## src/rtl/hft_pkg.sv

```systemverilog
// Shared arbitrage-pipeline types: vertex-matrix word layout, relaxation states, widths.
package hft_pkg;

    localparam int NODES        = 16;
    localparam int WEIGHT_WIDTH = 31;
    localparam int PRED_WIDTH   = 3;
    localparam int VERT_WIDTH   = WEIGHT_WIDTH + PRED_WIDTH + 2;

    localparam logic signed [WEIGHT_WIDTH:0] WEIGHT_INF = {1'b0, {WEIGHT_WIDTH{1'b1}}};

    typedef struct packed {
        logic                           rsvd;
        logic [PRED_WIDTH:0]            pred;
        logic signed [WEIGHT_WIDTH:0]   weight;
    } vert_word_t;

    typedef enum logic [2:0] {
        IDLE,
        INIT,
        SET,
        RELAX,
        DONE
    } relax_state_t;

endpackage

```

## src/rtl/relax_cmp.sv

```systemverilog
// Edge relaxation compare: decides whether svw+e improves dvw and supplies the new weight.
module relax_cmp
    import hft_pkg::*;
(
    input  logic signed [WEIGHT_WIDTH:0] svw,
    input  logic signed [WEIGHT_WIDTH:0] dvw,
    input  logic signed [WEIGHT_WIDTH:0] e,
    output logic                         do_update,
    output logic signed [WEIGHT_WIDTH:0] new_weight
);

    // One guard bit so the sum of two extreme weights cannot wrap.
    logic signed [WEIGHT_WIDTH+1:0] sum;
    logic signed [WEIGHT_WIDTH+1:0] dvw_ext;

    assign sum        = {svw[WEIGHT_WIDTH], svw} + {e[WEIGHT_WIDTH], e};
    assign dvw_ext    = {dvw[WEIGHT_WIDTH], dvw};
    assign do_update  = (e != '0) && (svw != WEIGHT_INF) && (sum < dvw_ext);
    assign new_weight = sum[WEIGHT_WIDTH:0];

endmodule

```

## src/rtl/bellman_relax.sv

```systemverilog
// Bellman-Ford relaxation engine writing {pred, weight} words into vertmat.
// Optional macro RELAX_EARLY_EXIT_EN: finish after the first pass that makes no update.
module bellman_relax
    import hft_pkg::*;
#(
    parameter int NODES = hft_pkg::NODES
) (
    input  logic                  clk,
    input  logic                  relax_reset,
    input  logic                  relax_start,
    input  logic [PRED_WIDTH:0]   src_vertex,
    input  logic [WEIGHT_WIDTH:0] adjmat_q,
    input  logic [VERT_WIDTH:0]   vertmat_q_a,
    input  logic [VERT_WIDTH:0]   vertmat_q_b,
    output logic [PRED_WIDTH:0]   adjmat_row_addr,
    output logic [PRED_WIDTH:0]   adjmat_col_addr,
    output logic [PRED_WIDTH:0]   vertmat_addr_a,
    output logic [PRED_WIDTH:0]   vertmat_addr_b,
    output logic [VERT_WIDTH:0]   vertmat_data_b,
    output logic                  vertmat_we_b,
    output logic                  relax_busy,
    output logic                  relax_done
);

    localparam logic [PRED_WIDTH:0] LAST = (PRED_WIDTH+1)'(NODES - 1);

    relax_state_t        state_reg, state_next;
    logic [PRED_WIDTH:0] i_reg, i_next;
    logic [PRED_WIDTH:0] j_reg, j_next;
    logic [PRED_WIDTH:0] pass_reg, pass_next;
    logic [PRED_WIDTH:0] src_reg, src_next;
    logic                updated_reg, updated_next;
    logic                busy_reg, busy_next;
    logic                done_reg, done_next;

    logic                         do_update;
    logic signed [WEIGHT_WIDTH:0] new_weight;
    logic                         last_pass;
    vert_word_t                   wr_word;
    logic                         unused_bits;

    relax_cmp u_cmp (
        .svw        (vertmat_q_a[WEIGHT_WIDTH:0]),
        .dvw        (vertmat_q_b[WEIGHT_WIDTH:0]),
        .e          (adjmat_q),
        .do_update  (do_update),
        .new_weight (new_weight)
    );

    assign unused_bits = ^{vertmat_q_a[VERT_WIDTH:WEIGHT_WIDTH+1],
                           vertmat_q_b[VERT_WIDTH:WEIGHT_WIDTH+1], updated_reg};

`ifdef RELAX_EARLY_EXIT_EN
    // A pass that changed nothing means the distances have converged.
    assign last_pass = (pass_reg == LAST) || !(updated_reg || do_update);
`else
    assign last_pass = (pass_reg == LAST);
`endif

    always_ff @(posedge clk or posedge relax_reset) begin
        if (relax_reset) begin
            state_reg   <= IDLE;
            i_reg       <= '0;
            j_reg       <= '0;
            pass_reg    <= '0;
            src_reg     <= '0;
            updated_reg <= 1'b0;
            busy_reg    <= 1'b0;
            done_reg    <= 1'b0;
        end else begin
            state_reg   <= state_next;
            i_reg       <= i_next;
            j_reg       <= j_next;
            pass_reg    <= pass_next;
            src_reg     <= src_next;
            updated_reg <= updated_next;
            busy_reg    <= busy_next;
            done_reg    <= done_next;
        end
    end

    always_comb begin
        state_next     = state_reg;
        i_next         = i_reg;
        j_next         = j_reg;
        pass_next      = pass_reg;
        src_next       = src_reg;
        updated_next   = updated_reg;
        busy_next      = busy_reg;
        done_next      = done_reg;
        wr_word        = '0;
        vertmat_we_b   = 1'b0;
        vertmat_addr_b = j_reg;

        case (state_reg)
            IDLE: begin
                if (relax_start) begin
                    src_next   = src_vertex;
                    done_next  = 1'b0;
                    busy_next  = 1'b1;
                    i_next     = '0;
                    state_next = INIT;
                end
            end
            INIT: begin
                vertmat_addr_b = i_reg;
                vertmat_we_b   = 1'b1;
                wr_word.pred   = i_reg;
                wr_word.weight = (i_reg == src_reg) ? '0 : WEIGHT_INF;
                if (i_reg == LAST) begin
                    i_next       = '0;
                    j_next       = '0;
                    pass_next    = (PRED_WIDTH+1)'(1);
                    updated_next = 1'b0;
                    state_next   = SET;
                end else begin
                    i_next = i_reg + 1'b1;
                end
            end
            SET: begin
                state_next = RELAX;
            end
            RELAX: begin
                if (do_update) begin
                    vertmat_we_b   = 1'b1;
                    wr_word.pred   = i_reg;
                    wr_word.weight = new_weight;
                    updated_next   = 1'b1;
                end
                state_next = SET;
                if (j_reg != LAST) begin
                    j_next = j_reg + 1'b1;
                end else begin
                    j_next = '0;
                    if (i_reg != LAST) begin
                        i_next = i_reg + 1'b1;
                    end else begin
                        i_next = '0;
                        if (last_pass) begin
                            state_next = DONE;
                        end else begin
                            pass_next    = pass_reg + 1'b1;
                            updated_next = 1'b0;
                        end
                    end
                end
            end
            DONE: begin
                done_next  = 1'b1;
                busy_next  = 1'b0;
                state_next = IDLE;
            end
            default: state_next = IDLE;
        endcase
    end

    assign vertmat_data_b  = wr_word;
    assign adjmat_row_addr = i_reg;
    assign adjmat_col_addr = j_reg;
    assign vertmat_addr_a  = i_reg;
    assign relax_busy      = busy_reg;
    assign relax_done      = done_reg;

endmodule
```

## config.mk

```make
export PLATFORM = ihp-sg13g2
export DESIGN_NAME = bellman_relax
export DESIGN_NICKNAME = d
export VERILOG_FILES = /design/src/rtl/hft_pkg.sv /design/src/rtl/relax_cmp.sv /design/src/rtl/bellman_relax.sv
export SDC_FILE = /design/constraint.sdc
export NUM_CORES = 1
export LEC_CHECK = 0
export ABC_CLOCK_PERIOD_IN_PS = 5900
export BUFFER_PORTS_ARGS = -buffer_cell sg13g2_buf_2
export CORE_ASPECT_RATIO = 1.2
export CORE_MARGIN = 20
export CORE_UTILIZATION = 25
export DETAILED_ROUTE_END_ITERATION = 10
export PLACE_DENSITY = 0.51
export SYNTH_ARGS = -nofsm -noshare
export SYNTH_HDL_FRONTEND = slang
export SYNTH_SLANG_ARGS = --single-unit
```

## constraint.sdc

```tcl
create_clock -name clk -period 5.9 [get_ports clk]
set_input_delay 0.59 -clock clk [delete_from_list [all_inputs] [get_ports clk]]
set_output_delay 0.59 -clock clk [all_outputs]
set_load 0.05 [all_outputs]
```

==> run metrics, run 1 <==
Hold Violations, Final 0; Ports 169; initial core utilization 25.62%; crit-path max FO 8; ANT nets after route 0; post-CTS setup buffers 0; Final Max Slew Viols 0; worst hold path type reg2reg; CP Class in2out; Synth Area per Inst 11.11 µm²; Final Skew 0.001586 ns; RSZ-0062 raised after global routing no; final cell area excluding filler cells 10430 µm²; most heavily used metal layer in global routing Metal2; CTS Sinks 21; CTS tree built; final wirelength 29090 µm; Chip Height 256.2 µm; Site Rows 56; pins over their fanout limit 0; share of layout cells above drive strength 1 19.17%; CTS max path bufs 2; synth warn 1; post-layout util 27.45%; Pre-antenna DRT Iters 5; CTS H-tree lvls 2; WL Metal2 16010 µm; peak supply drop 0.003091 V; ANT cells 0; number of remaining DRC errors 0; Worst-Skew Late Latency 0.14 ns; maxcap violations 0; Metal3 Use GR 9.821%; root buffer cell buf_8; PwrDens 150.8 nW/µm²; GR Layer Usage Metal2 17.20%; Seq/Total Area, Yosys 10.57%; CTS resizes 0; Total Negative Setup Slacks 0 ns; Area Growth Syn to Fin 7.176%; flops & latches, synth 21; Worst slew margin 81.13%; Metal4 GRT Util 0.2667%; vias per inst 6.401; Finish-stage setup viols 0; CTS Hold Buffers Added 0; Global Route Usage Sum 6.610%; WP data arrival 4.31 ns; Metal4 routed WL 762 µm; Worst Setup End Kind primary output; Final HPWL DP 25440 µm; Setup WS post-layout 0.9994 ns; status finished clean; Overflow after GRT 0; Routed wire per std cell 29.50 µm; Placer Congestion 0.5525; Lkg Pwr 1738 nW; Synth Instances 876; Synth Net Count 989; most frequent cells in the layout 157 x buf_2, 116 x o21ai_1, 69 x nor2_1, 63 x a21oi_1, 62 x nand2_1; Port Buffers 157; vias 6311; Die ar. 56390 µm²; Tap Count 0; final net count 1098; Hold Slack 0.2862 ns; vias in the first global route 6207; antenna violations before repair 0; Netlist cell types 41; Critical Path RT 5.31 ns; DP Area 10300 µm²; Max Clk Rate 0.2041 GHz; mapped cell area 9734 µm²; Final Cycle Share 83.06%; Worst Tran Pin Value 0.4731 ns; pre-CTS WS 0.9494 ns; Core Region 38000 µm²; commonest non-fill, non-tap cell in the layout buf_2; Setup crit start kind input port; clock transition at the registers of the reported paths 0.03 ns; maximum number of pins on one net before global-route repair 9; Chip Width 220.1 µm; global-route wire length before repair 42850 µm; drt first-iter violations 366; Metal3 Wirelength 12320 µm; number of CTS-inserted buffers 5; post-layout minimum cycle time 4.901 ns
==> path summary, 6_finish.rpt <==
check | endpoint | slack [ns] | from | depth (start not counted)
max | vertmat_data_b[1] | 1.0 | vertmat_q_a[4] | 19
min | pass_reg[3] | 0.29 | pass_reg[3] | 2
max reg2reg | pass_reg[1] | 4.26 | adjmat_col_addr[0] | 7
min reg2reg | pass_reg[3] | 0.29 | pass_reg[3] | 2
max in group asynchronous | adjmat_col_addr[3] | 4.79 | relax_reset | 3
min in group asynchronous | state_reg[0] | 0.81 | relax_reset | 2
==> metal layers <==
layer | vias to the layer above | part of all wire [%]
Metal1 | 3332 | -
Metal2 | 2874 | 55
Metal3 | 105 | 42
Metal4 | 0 | 2.6
Metal5 | - | 0
==> metrics by stage <==
step           power, mW  cells
4_1_cts            1.583    986
3_5_place_dp       1.476    978
5_1_grt            1.674    986
2_1_floorplan      1.193    876
6_report           1.574    986
3_3_place_gp       1.473    978
==> final cells by class <==
| class | count | area, µm² |
|---|---|---|
| clock buffers | 5 | 117.9 |
| repair buffers | 196 | 1707 |
| tie cells | 1 | 7.258 |
| multi-input cells | 710 | 7283 |
| inverters | 50 | 272.2 |
| fillers | 2773 | 27570 |
| flip-flops and latches | 21 | 1029 |
| clock inverters | 3 | 16.33 |
==> worst max-delay path: stages <==
cell	delay (ns)
buf_2	0.11
nand3_1	0.10
a221oi_1	0.39
o21ai_1	0.34
a221oi_1	0.24
or3_1	0.19
buf_1	0.17
a21oi_2	0.08
xor2_1	0.18
a221oi_1	0.28
nand4_1	0.19
or4_1	0.22
nand3_1	0.09
a21oi_2	0.09
nor3_2	0.31
buf_1	0.22
buf_1	0.23
o21ai_1	0.12
buf_2	0.15
==> cells by family after synthesis <==
group | count (synthesis) | synth area share, %
flops | 21 | 10.57
other cells | 1 | 0.07456
compound gates | 257 | 27.08
xor+xnor | 68 | 10.14
simple gates | 378 | 36.29
mux | 7 | 1.305
buf+inv | 144 | 14.54
==> cells in the mapped netlist (all sizes together) <==
master | count | share of area [%]
nand2 | 63 | 4.7
inv | 50 | 2.8
nor2b | 17 | 1.6
nand2b | 14 | 1.3
and4 | 7 | 1.1
or4 | 5 | 0.76
o21ai | 116 | 11
buf | 93 | 12
or2 | 19 | 1.8
nor4 | 31 | 3.9
dfrbpq | 21 | 11
a21oi | 72 | 7.2
and3 | 9 | 1.2
nand3b | 7 | 0.91
a22oi | 23 | 2.6
or3 | 4 | 0.56
xor2 | 23 | 3.4
and2 | 22 | 2.1
nor2 | 70 | 5.3
a21o | 20 | 2.6
nand3 | 31 | 2.9
nor3 | 48 | 4.8
tielo | 1 | 0.075
nand4 | 31 | 3.5
dlygate4sd2 | 1 | 0.15
a221oi | 26 | 3.9
mux2 | 7 | 1.3
xnor2 | 45 | 6.7
==> power by group <==
group / internal (mW) / switching (mW) / total [mW]
Sequential: 0.252 / 0.0293 / 0.281
Clock: 0.0639 / 0.0364 / 0.102
Combinational: 0.330 / 0.861 / 1.19
(Power assumes the default switching activity.)
==> inputs of run 2 (changes only) <==
--- a/config.mk
+++ b/config.mk
@@ -5,13 +5,13 @@
 export SDC_FILE = /design/constraint.sdc
 export NUM_CORES = 1
 export LEC_CHECK = 0
-export ABC_CLOCK_PERIOD_IN_PS = 5900
+export ABC_CLOCK_PERIOD_IN_PS = 4100
 export BUFFER_PORTS_ARGS = -buffer_cell sg13g2_buf_2
 export CORE_ASPECT_RATIO = 1.2
 export CORE_MARGIN = 20
 export CORE_UTILIZATION = 25
 export DETAILED_ROUTE_END_ITERATION = 10
-export PLACE_DENSITY = 0.51
+export PLACE_DENSITY = 0.53
 export SYNTH_ARGS = -nofsm -noshare
 export SYNTH_HDL_FRONTEND = slang
 export SYNTH_SLANG_ARGS = --single-unit
==> constraint.sdc (replaced) <==
create_clock -name clk -period 4.1 [get_ports clk]
set_input_delay 0.41 -clock clk [delete_from_list [all_inputs] [get_ports clk]]
set_output_delay 0.41 -clock clk [all_outputs]
set_load 0.05 [all_outputs]
==> run metrics, run 2 (synthesized netlist as in run 1, its figures left out) <==
status finished clean; Worst slew margin 84.05% (+2.9 points); CTS max path bufs 2 (unchanged); final cell area excluding filler cells 10520 µm² (+0.87%); Max Clk Rate 0.2627 GHz; Placer Congestion 0.5542 (+0.31%); ANT cells 0 (unchanged); most frequent cells in the layout 162 x buf_2, 116 x o21ai_1, 69 x nor2_1, 63 x a21oi_1, 62 x nand2_1; Site Rows 56 (unchanged); Final HPWL DP 25590 µm (+0.56%); maximum number of pins on one net before global-route repair 9 (unchanged); CTS Sinks 21 (unchanged); Comb power frac 75.8% (about the same); Clock power frac 6.5% (about the same); Routed wire per std cell 29.25 µm (-0.84%); vias in the first global route 6317 (+1.8%); CP Class in2out; Chip Height 256.2 µm (unchanged); worst hold path type reg2reg; Port Buffers 157 (unchanged); Chip Width 220.1 µm (unchanged); CP dominant cell by count buf_2; Ports 169 (unchanged); Core Region 38000 µm² (unchanged); Area Growth Syn to Fin 8.108%; P_sw 1.332 mW (+44%); number of remaining DRC errors 0 (unchanged); total chip power 2.272 mW (+44%); final wirelength 29160 µm (+0.27%); share of layout cells above drive strength 1 19.56% (+0.39 points); switching share of total power 58.64% (-0.25 points); Reg power frac 17.8% (about the same); Worst Setup End Kind primary output; Overflow after GRT 0 (unchanged); Worst-Skew Late Latency 0.14 ns (about the same); drt first-iter violations 315 (-14%); crit-path max FO 8 (unchanged); Worst Path Buf+Inv 5 (unchanged); post-CTS setup buffers 0 (unchanged); pre-CTS WS 0.2085 ns (-0.7409 ns); number of CTS-inserted buffers 5 (unchanged); peak supply drop 0.005077 V (+64%); Setup crit start kind input port; Tap Count 0 (unchanged); largest stage delay on the critical path 0.26 ns (-0.13 ns); final net count 1109 (+1.0%); WP data arrival 3.40 ns (-0.91 ns); RSZ-0062 raised after global routing no; clock transition at the registers of the reported paths 0.03 ns (about the same); Lkg Pwr 1735 nW (-0.18%); vias 6397 (+1.4%); Reg2Reg Launch Point adjmat_col_addr[0]; crit path cell chain buf_2 -> xnor2_1 -> nor3_2 -> nand4_1 -> a221oi_1 -> or3_2 -> buf_1 -> nor4_1 -> nor4_1 -> o21ai_1 -> a221oi_1 -> a21o_1 -> nand3_1 -> a21oi_2 -> nor3_2 -> buf_2 -> buf_2 -> o21ai_1 -> buf_2; Setup WS post-layout 0.2941 ns (-0.7053 ns); commonest non-fill, non-tap cell in the layout buf_2; global-route wire length before repair 43260 µm (+0.94%); pins over their fanout limit 0 (unchanged); CTS tree built; Worst setup startpoint vertmat_q_a[5]; Global Route Usage Sum 6.658% (+0.048 points); Int Pwr 0.9379 mW (+45%); CTS H-tree lvls 2 (unchanged); initial core utilization 25.62% (unchanged); Die ar. 56390 µm² (unchanged); Pre-antenna DRT Iters 4 (-1); ANT nets after route 0 (unchanged); DP Area 10390 µm² (+0.86%); Total Negative Setup Slacks 0 ns (unchanged); Final Skew 0.003788 ns (+0.002201 ns); maxcap violations 0 (unchanged); Final Cycle Share 92.83%; antenna violations before repair 0 (unchanged); vias per inst 6.416 (+0.24%); hold path startpoint pass_reg[3]; PwrDens 215.9 nW/µm² (+43%); post-layout minimum cycle time 3.806 ns; Worst Tran Pin Value 0.3999 ns (-0.07316 ns); cell family with most CP delay simple AND/OR/NAND/NOR gates; Hold Violations, Final 0 (unchanged); reg2reg setup slack 2.56 ns (-1.70 ns); Crit-path slowest cell a221oi_1; Final Max Slew Viols 0 (unchanged); Finish-stage setup viols 0 (unchanged); Critical Path RT 3.69 ns (-1.62 ns); root buffer cell buf_8
run 2: repair_timing:
action | 4_1_cts | 5_1_grt
gates resized for setup | 0 | 1
hold endpoints to repair | 0 | 0
hold buffers | 0 | 0
endpoints found under the setup margin | 0 | 25
run 2: path summary, 6_finish.rpt:
path                                      end  cells past startpoint
setup / recovery            vertmat_data_b[0]                     19
hold / removal                    pass_reg[3]                      2
setup reg to reg                  pass_reg[1]                      7
hold reg to reg                   pass_reg[3]                      2
max in group asynchronous          src_reg[0]                      3
min in group asynchronous  adjmat_col_addr[2]                      2
run 2: final cells by class:
cell class                 instances  area [µm²]
timing repair buffer             207        1796
sequential                        21        1029
fill                            2761       27480
clock buffer                       5       117.9
clock inverter                     3       16.33
tie                                1       7.258
inverter                          50       272.2
multi-input combinational        710        7285
run 2: worst register-to-register path, stage delays in order, from the launching register on:
cell and delay (ns):
dfrbpq_1 0.23, and2_1 0.16, nand3_1 0.15, a21oi_1 0.26
nand3_1 0.31, inv_1 0.13, nand3_1 0.10, o21ai_1 0.09
run 2: power by group through the flow:
stage | logic (mW) | clock network [mW] | registers, mW
floorplan | 1.28 | 0 | 0.432
detailed placement | 1.73 | 0 | 0.407
global placement | 1.72 | 0 | 0.406
finish | 1.72 | 0.147 | 0.404
global route | 1.84 | 0.158 | 0.413
CTS | 1.74 | 0.148 | 0.405
run 2: through the flow:
stage                     util, %  hold slack [ns]  cells
after global placement      27.33           0.2736    989
after global routing        27.69           0.3009    997
after floorplan                 -           0.2613    876
final                       27.69           0.2814    997
after detailed placement    27.33           0.2741    989
after CTS                   27.69           0.2831    997
run 2: metal layers:
metal	GRT usage, %	routed length [µm]
Metal2	17.59	16240
Metal3	9.894	12310
Metal5	0	0
Metal4	0	619
==> inputs of run 3 (changes only) <==
--- a/config.mk
+++ b/config.mk
@@ -5,13 +5,14 @@
 export SDC_FILE = /design/constraint.sdc
 export NUM_CORES = 1
 export LEC_CHECK = 0
-export ABC_CLOCK_PERIOD_IN_PS = 4100
+export ABC_CLOCK_PERIOD_IN_PS = 3900
 export BUFFER_PORTS_ARGS = -buffer_cell sg13g2_buf_2
 export CORE_ASPECT_RATIO = 1.2
 export CORE_MARGIN = 20
 export CORE_UTILIZATION = 25
 export DETAILED_ROUTE_END_ITERATION = 10
-export PLACE_DENSITY = 0.53
+export PLACE_DENSITY = 0.51
+export SLEW_MARGIN = 20
 export SYNTH_ARGS = -nofsm -noshare
 export SYNTH_HDL_FRONTEND = slang
 export SYNTH_SLANG_ARGS = --single-unit
==> constraint.sdc (replaced) <==
create_clock -name clk -period 3.9 [get_ports clk]
set_input_delay 0.39 -clock clk [delete_from_list [all_inputs] [get_ports clk]]
set_output_delay 0.39 -clock clk [all_outputs]
set_load 0.05 [all_outputs]
==> run metrics, run 3 (synthesized netlist as in run 1, its figures left out) <==
PwrDens 226.4 nW/µm² (+4.9%); CP dominant cell by count buf_2; Final Cycle Share 91.48%; vias in the first global route 6346 (+0.46%); Metal4 routed WL 1077 µm (+74%); vias per inst 6.389 (-0.42%); Port Buffers 157 (unchanged); ANT cells 0 (unchanged); Site Rows 56 (unchanged); final wirelength 29740 µm (+2.0%); Total Negative Setup Slacks 0 ns (unchanged); drt first-iter violations 377 (+20%); post-layout minimum cycle time 3.568 ns; hold path startpoint pass_reg[3]; Final Skew 0.001635 ns (-0.002153 ns); RSZ-0062 raised after global routing no; Reg power frac 17.7% (about the same); number of CTS-inserted buffers 5 (unchanged); peak supply drop 0.007708 V (+52%); Worst-Skew Late Latency 0.14 ns (about the same); Lkg Pwr 1725 nW (-0.55%); ANT nets after route 0 (unchanged); Hold Violations, Final 0 (unchanged); Ports 169 (unchanged); Fill cells 2775 (+0.51%); pins over their fanout limit 0 (unchanged); Finish-stage setup viols 0 (unchanged); Final Max Slew Viols 0 (unchanged); final net count 1122 (+1.2%); Critical Path RT 3.51 ns (-0.18 ns); reg2reg path depth 8 (+1); Worst Tran Pin Value 0.3726 ns (-0.02732 ns); Hold Slack 0.2835 ns (+0.002081 ns); root buffer cell buf_8; Worst setup startpoint adjmat_q[10]; Tap Count 0 (unchanged); initial core utilization 25.62% (unchanged); P_sw 1.409 mW (+5.7%); Max Clk Rate 0.2803 GHz; CTS tree built; commonest non-fill, non-tap cell in the layout buf_2; Die ar. 56390 µm² (unchanged); Placer Congestion 0.5506 (-0.65%); Worst Setup End Kind primary output; share of layout cells above drive strength 1 19.41% (-0.15 points); Overflow after GRT 0 (unchanged); Final HPWL DP 26050 µm (+1.8%); CTS H-tree lvls 2 (unchanged); maxcap violations 0 (unchanged); antenna violations before repair 0 (unchanged); Chip Width 220.1 µm (unchanged); largest stage delay on the critical path 0.31 ns (+0.05 ns); reg2reg setup slack 2.31 ns (-0.25 ns); maximum number of pins on one net before global-route repair 9 (unchanged); Clock power frac 6.4% (about the same); worst hold path type reg2reg; Pre-antenna DRT Iters 4 (unchanged); WP data arrival 3.18 ns (-0.22 ns); global-route wire length before repair 43840 µm (+1.3%); Comb power frac 76.0% (+0.2 points); status finished clean; Setup crit start kind input port; Worst R2R End pass_reg[1]; CTS max path bufs 2 (unchanged); crit path cell chain buf_2 -> buf_1 -> xnor2_1 -> nor2_1 -> a21oi_1 -> a21oi_1 -> nor4_1 -> a221oi_1 -> a22oi_1 -> nand4_1 -> and2_1 -> or4_1 -> nand3_1 -> a21oi_2 -> nor3_2 -> buf_2 -> buf_2 -> a21oi_2 -> buf_2; Reg2Reg Launch Point adjmat_row_addr[0]; Chip Height 256.2 µm (unchanged); crit-path max FO 7 (-1); WL Metal2 16170 µm (-0.42%); Critical path destination vertmat_data_b[33]; Worst slew margin 85.14% (+1.1 points); vias 6453 (+0.88%); Int Pwr 0.9972 mW (+6.3%); CTS Sinks 21 (unchanged); Crit-path slowest cell xnor2_1; CP Class in2out; Global Route Usage Sum 6.777% (+0.12 points); Area Growth Syn to Fin 9.245%; most frequent cells in the layout 162 x buf_2, 116 x o21ai_1, 69 x nor2_1, 63 x a21oi_1, 62 x nand2_1; Core Region 38000 µm² (unchanged); clock transition at the registers of the reported paths 0.03 ns (about the same); Metal3 Wirelength 12490 µm (+1.5%); switching share of total power 58.51% (-0.14 points); Routed wire per std cell 29.44 µm (+0.65%); number of remaining DRC errors 0 (unchanged)
-- run 3: final cells by class --
class                           count  area [µm²]  share of cell area, %
Clock buffer                        5       117.9                  1.109
Clock inverter                      3       16.33                 0.1536
Inverter                           50       272.2                  2.559
Multi-Input combinational cell    710        7285                  68.50
Sequential cell                    21        1029                  9.674
Tie cell                            1       7.258                0.06825
Timing Repair Buffer              220        1907                  17.93
-- run 3: metal layers --
| layer | track usage [%] | share of wire, % |
|---|---|---|
| Metal2 | 17.51 | 54 |
| Metal3 | 10.02 | 42 |
| Metal4 | 0.4628 | 3.6 |
| Metal5 | 0 | 0 |
-- run 3: power by group through the flow --
stage / registers [mW] / logic, mW / clock network (mW)
after floorplan: 0.454 / 1.35 / 0
after global placement: 0.428 / 1.83 / 0
after detailed placement: 0.429 / 1.83 / 0
after CTS: 0.426 / 1.84 / 0.155
after global routing: 0.433 / 1.96 / 0.167
final: 0.425 / 1.83 / 0.153
-- run 3: what timing repair did --
| action | 4_1_cts | 5_1_grt |
|---|---|---|
| gates resized for setup | 0 | 1 |
| hold buffers | 0 | 0 |
| setup buffers | 0 | 2 |
| endpoints found under the setup margin | 0 | 28 |
-- run 3: worst min-delay path by stage --
stage / endpoint / slack [ns] / cells after the start
floorplan: pass_reg[3] / 0.26 / 2
global placement: pass_reg[3] / 0.27 / 2
detailed placement: pass_reg[3] / 0.28 / 2
CTS: pass_reg[3] / 0.29 / 2
global route: relax_busy / 0.31 / 2
finish: pass_reg[3] / 0.28 / 2
-- run 3: per-stage QoR --
stage	std cells	total power [mW]	instance area [µm²]	setup WS (ns)	util, %
after detailed placement	1000	2.261	10480	0.2237	27.59
after global placement	1000	2.253	10480	0.2486	27.59
after floorplan	876	1.804	9734	0.6555	-
after global routing	1010	2.560	10630	0.01922	27.98
final	1010	2.408	10630	0.3322	27.98
after CTS	1008	2.420	10620	0.2204	27.94
-- run 3: worst max-delay path, delay by kind of cell --
kind	cells	cell delay (ns)
simple gates	7	1.09
compound gates	6	0.72
buf+inv	5	0.66
xor+xnor	1	0.31
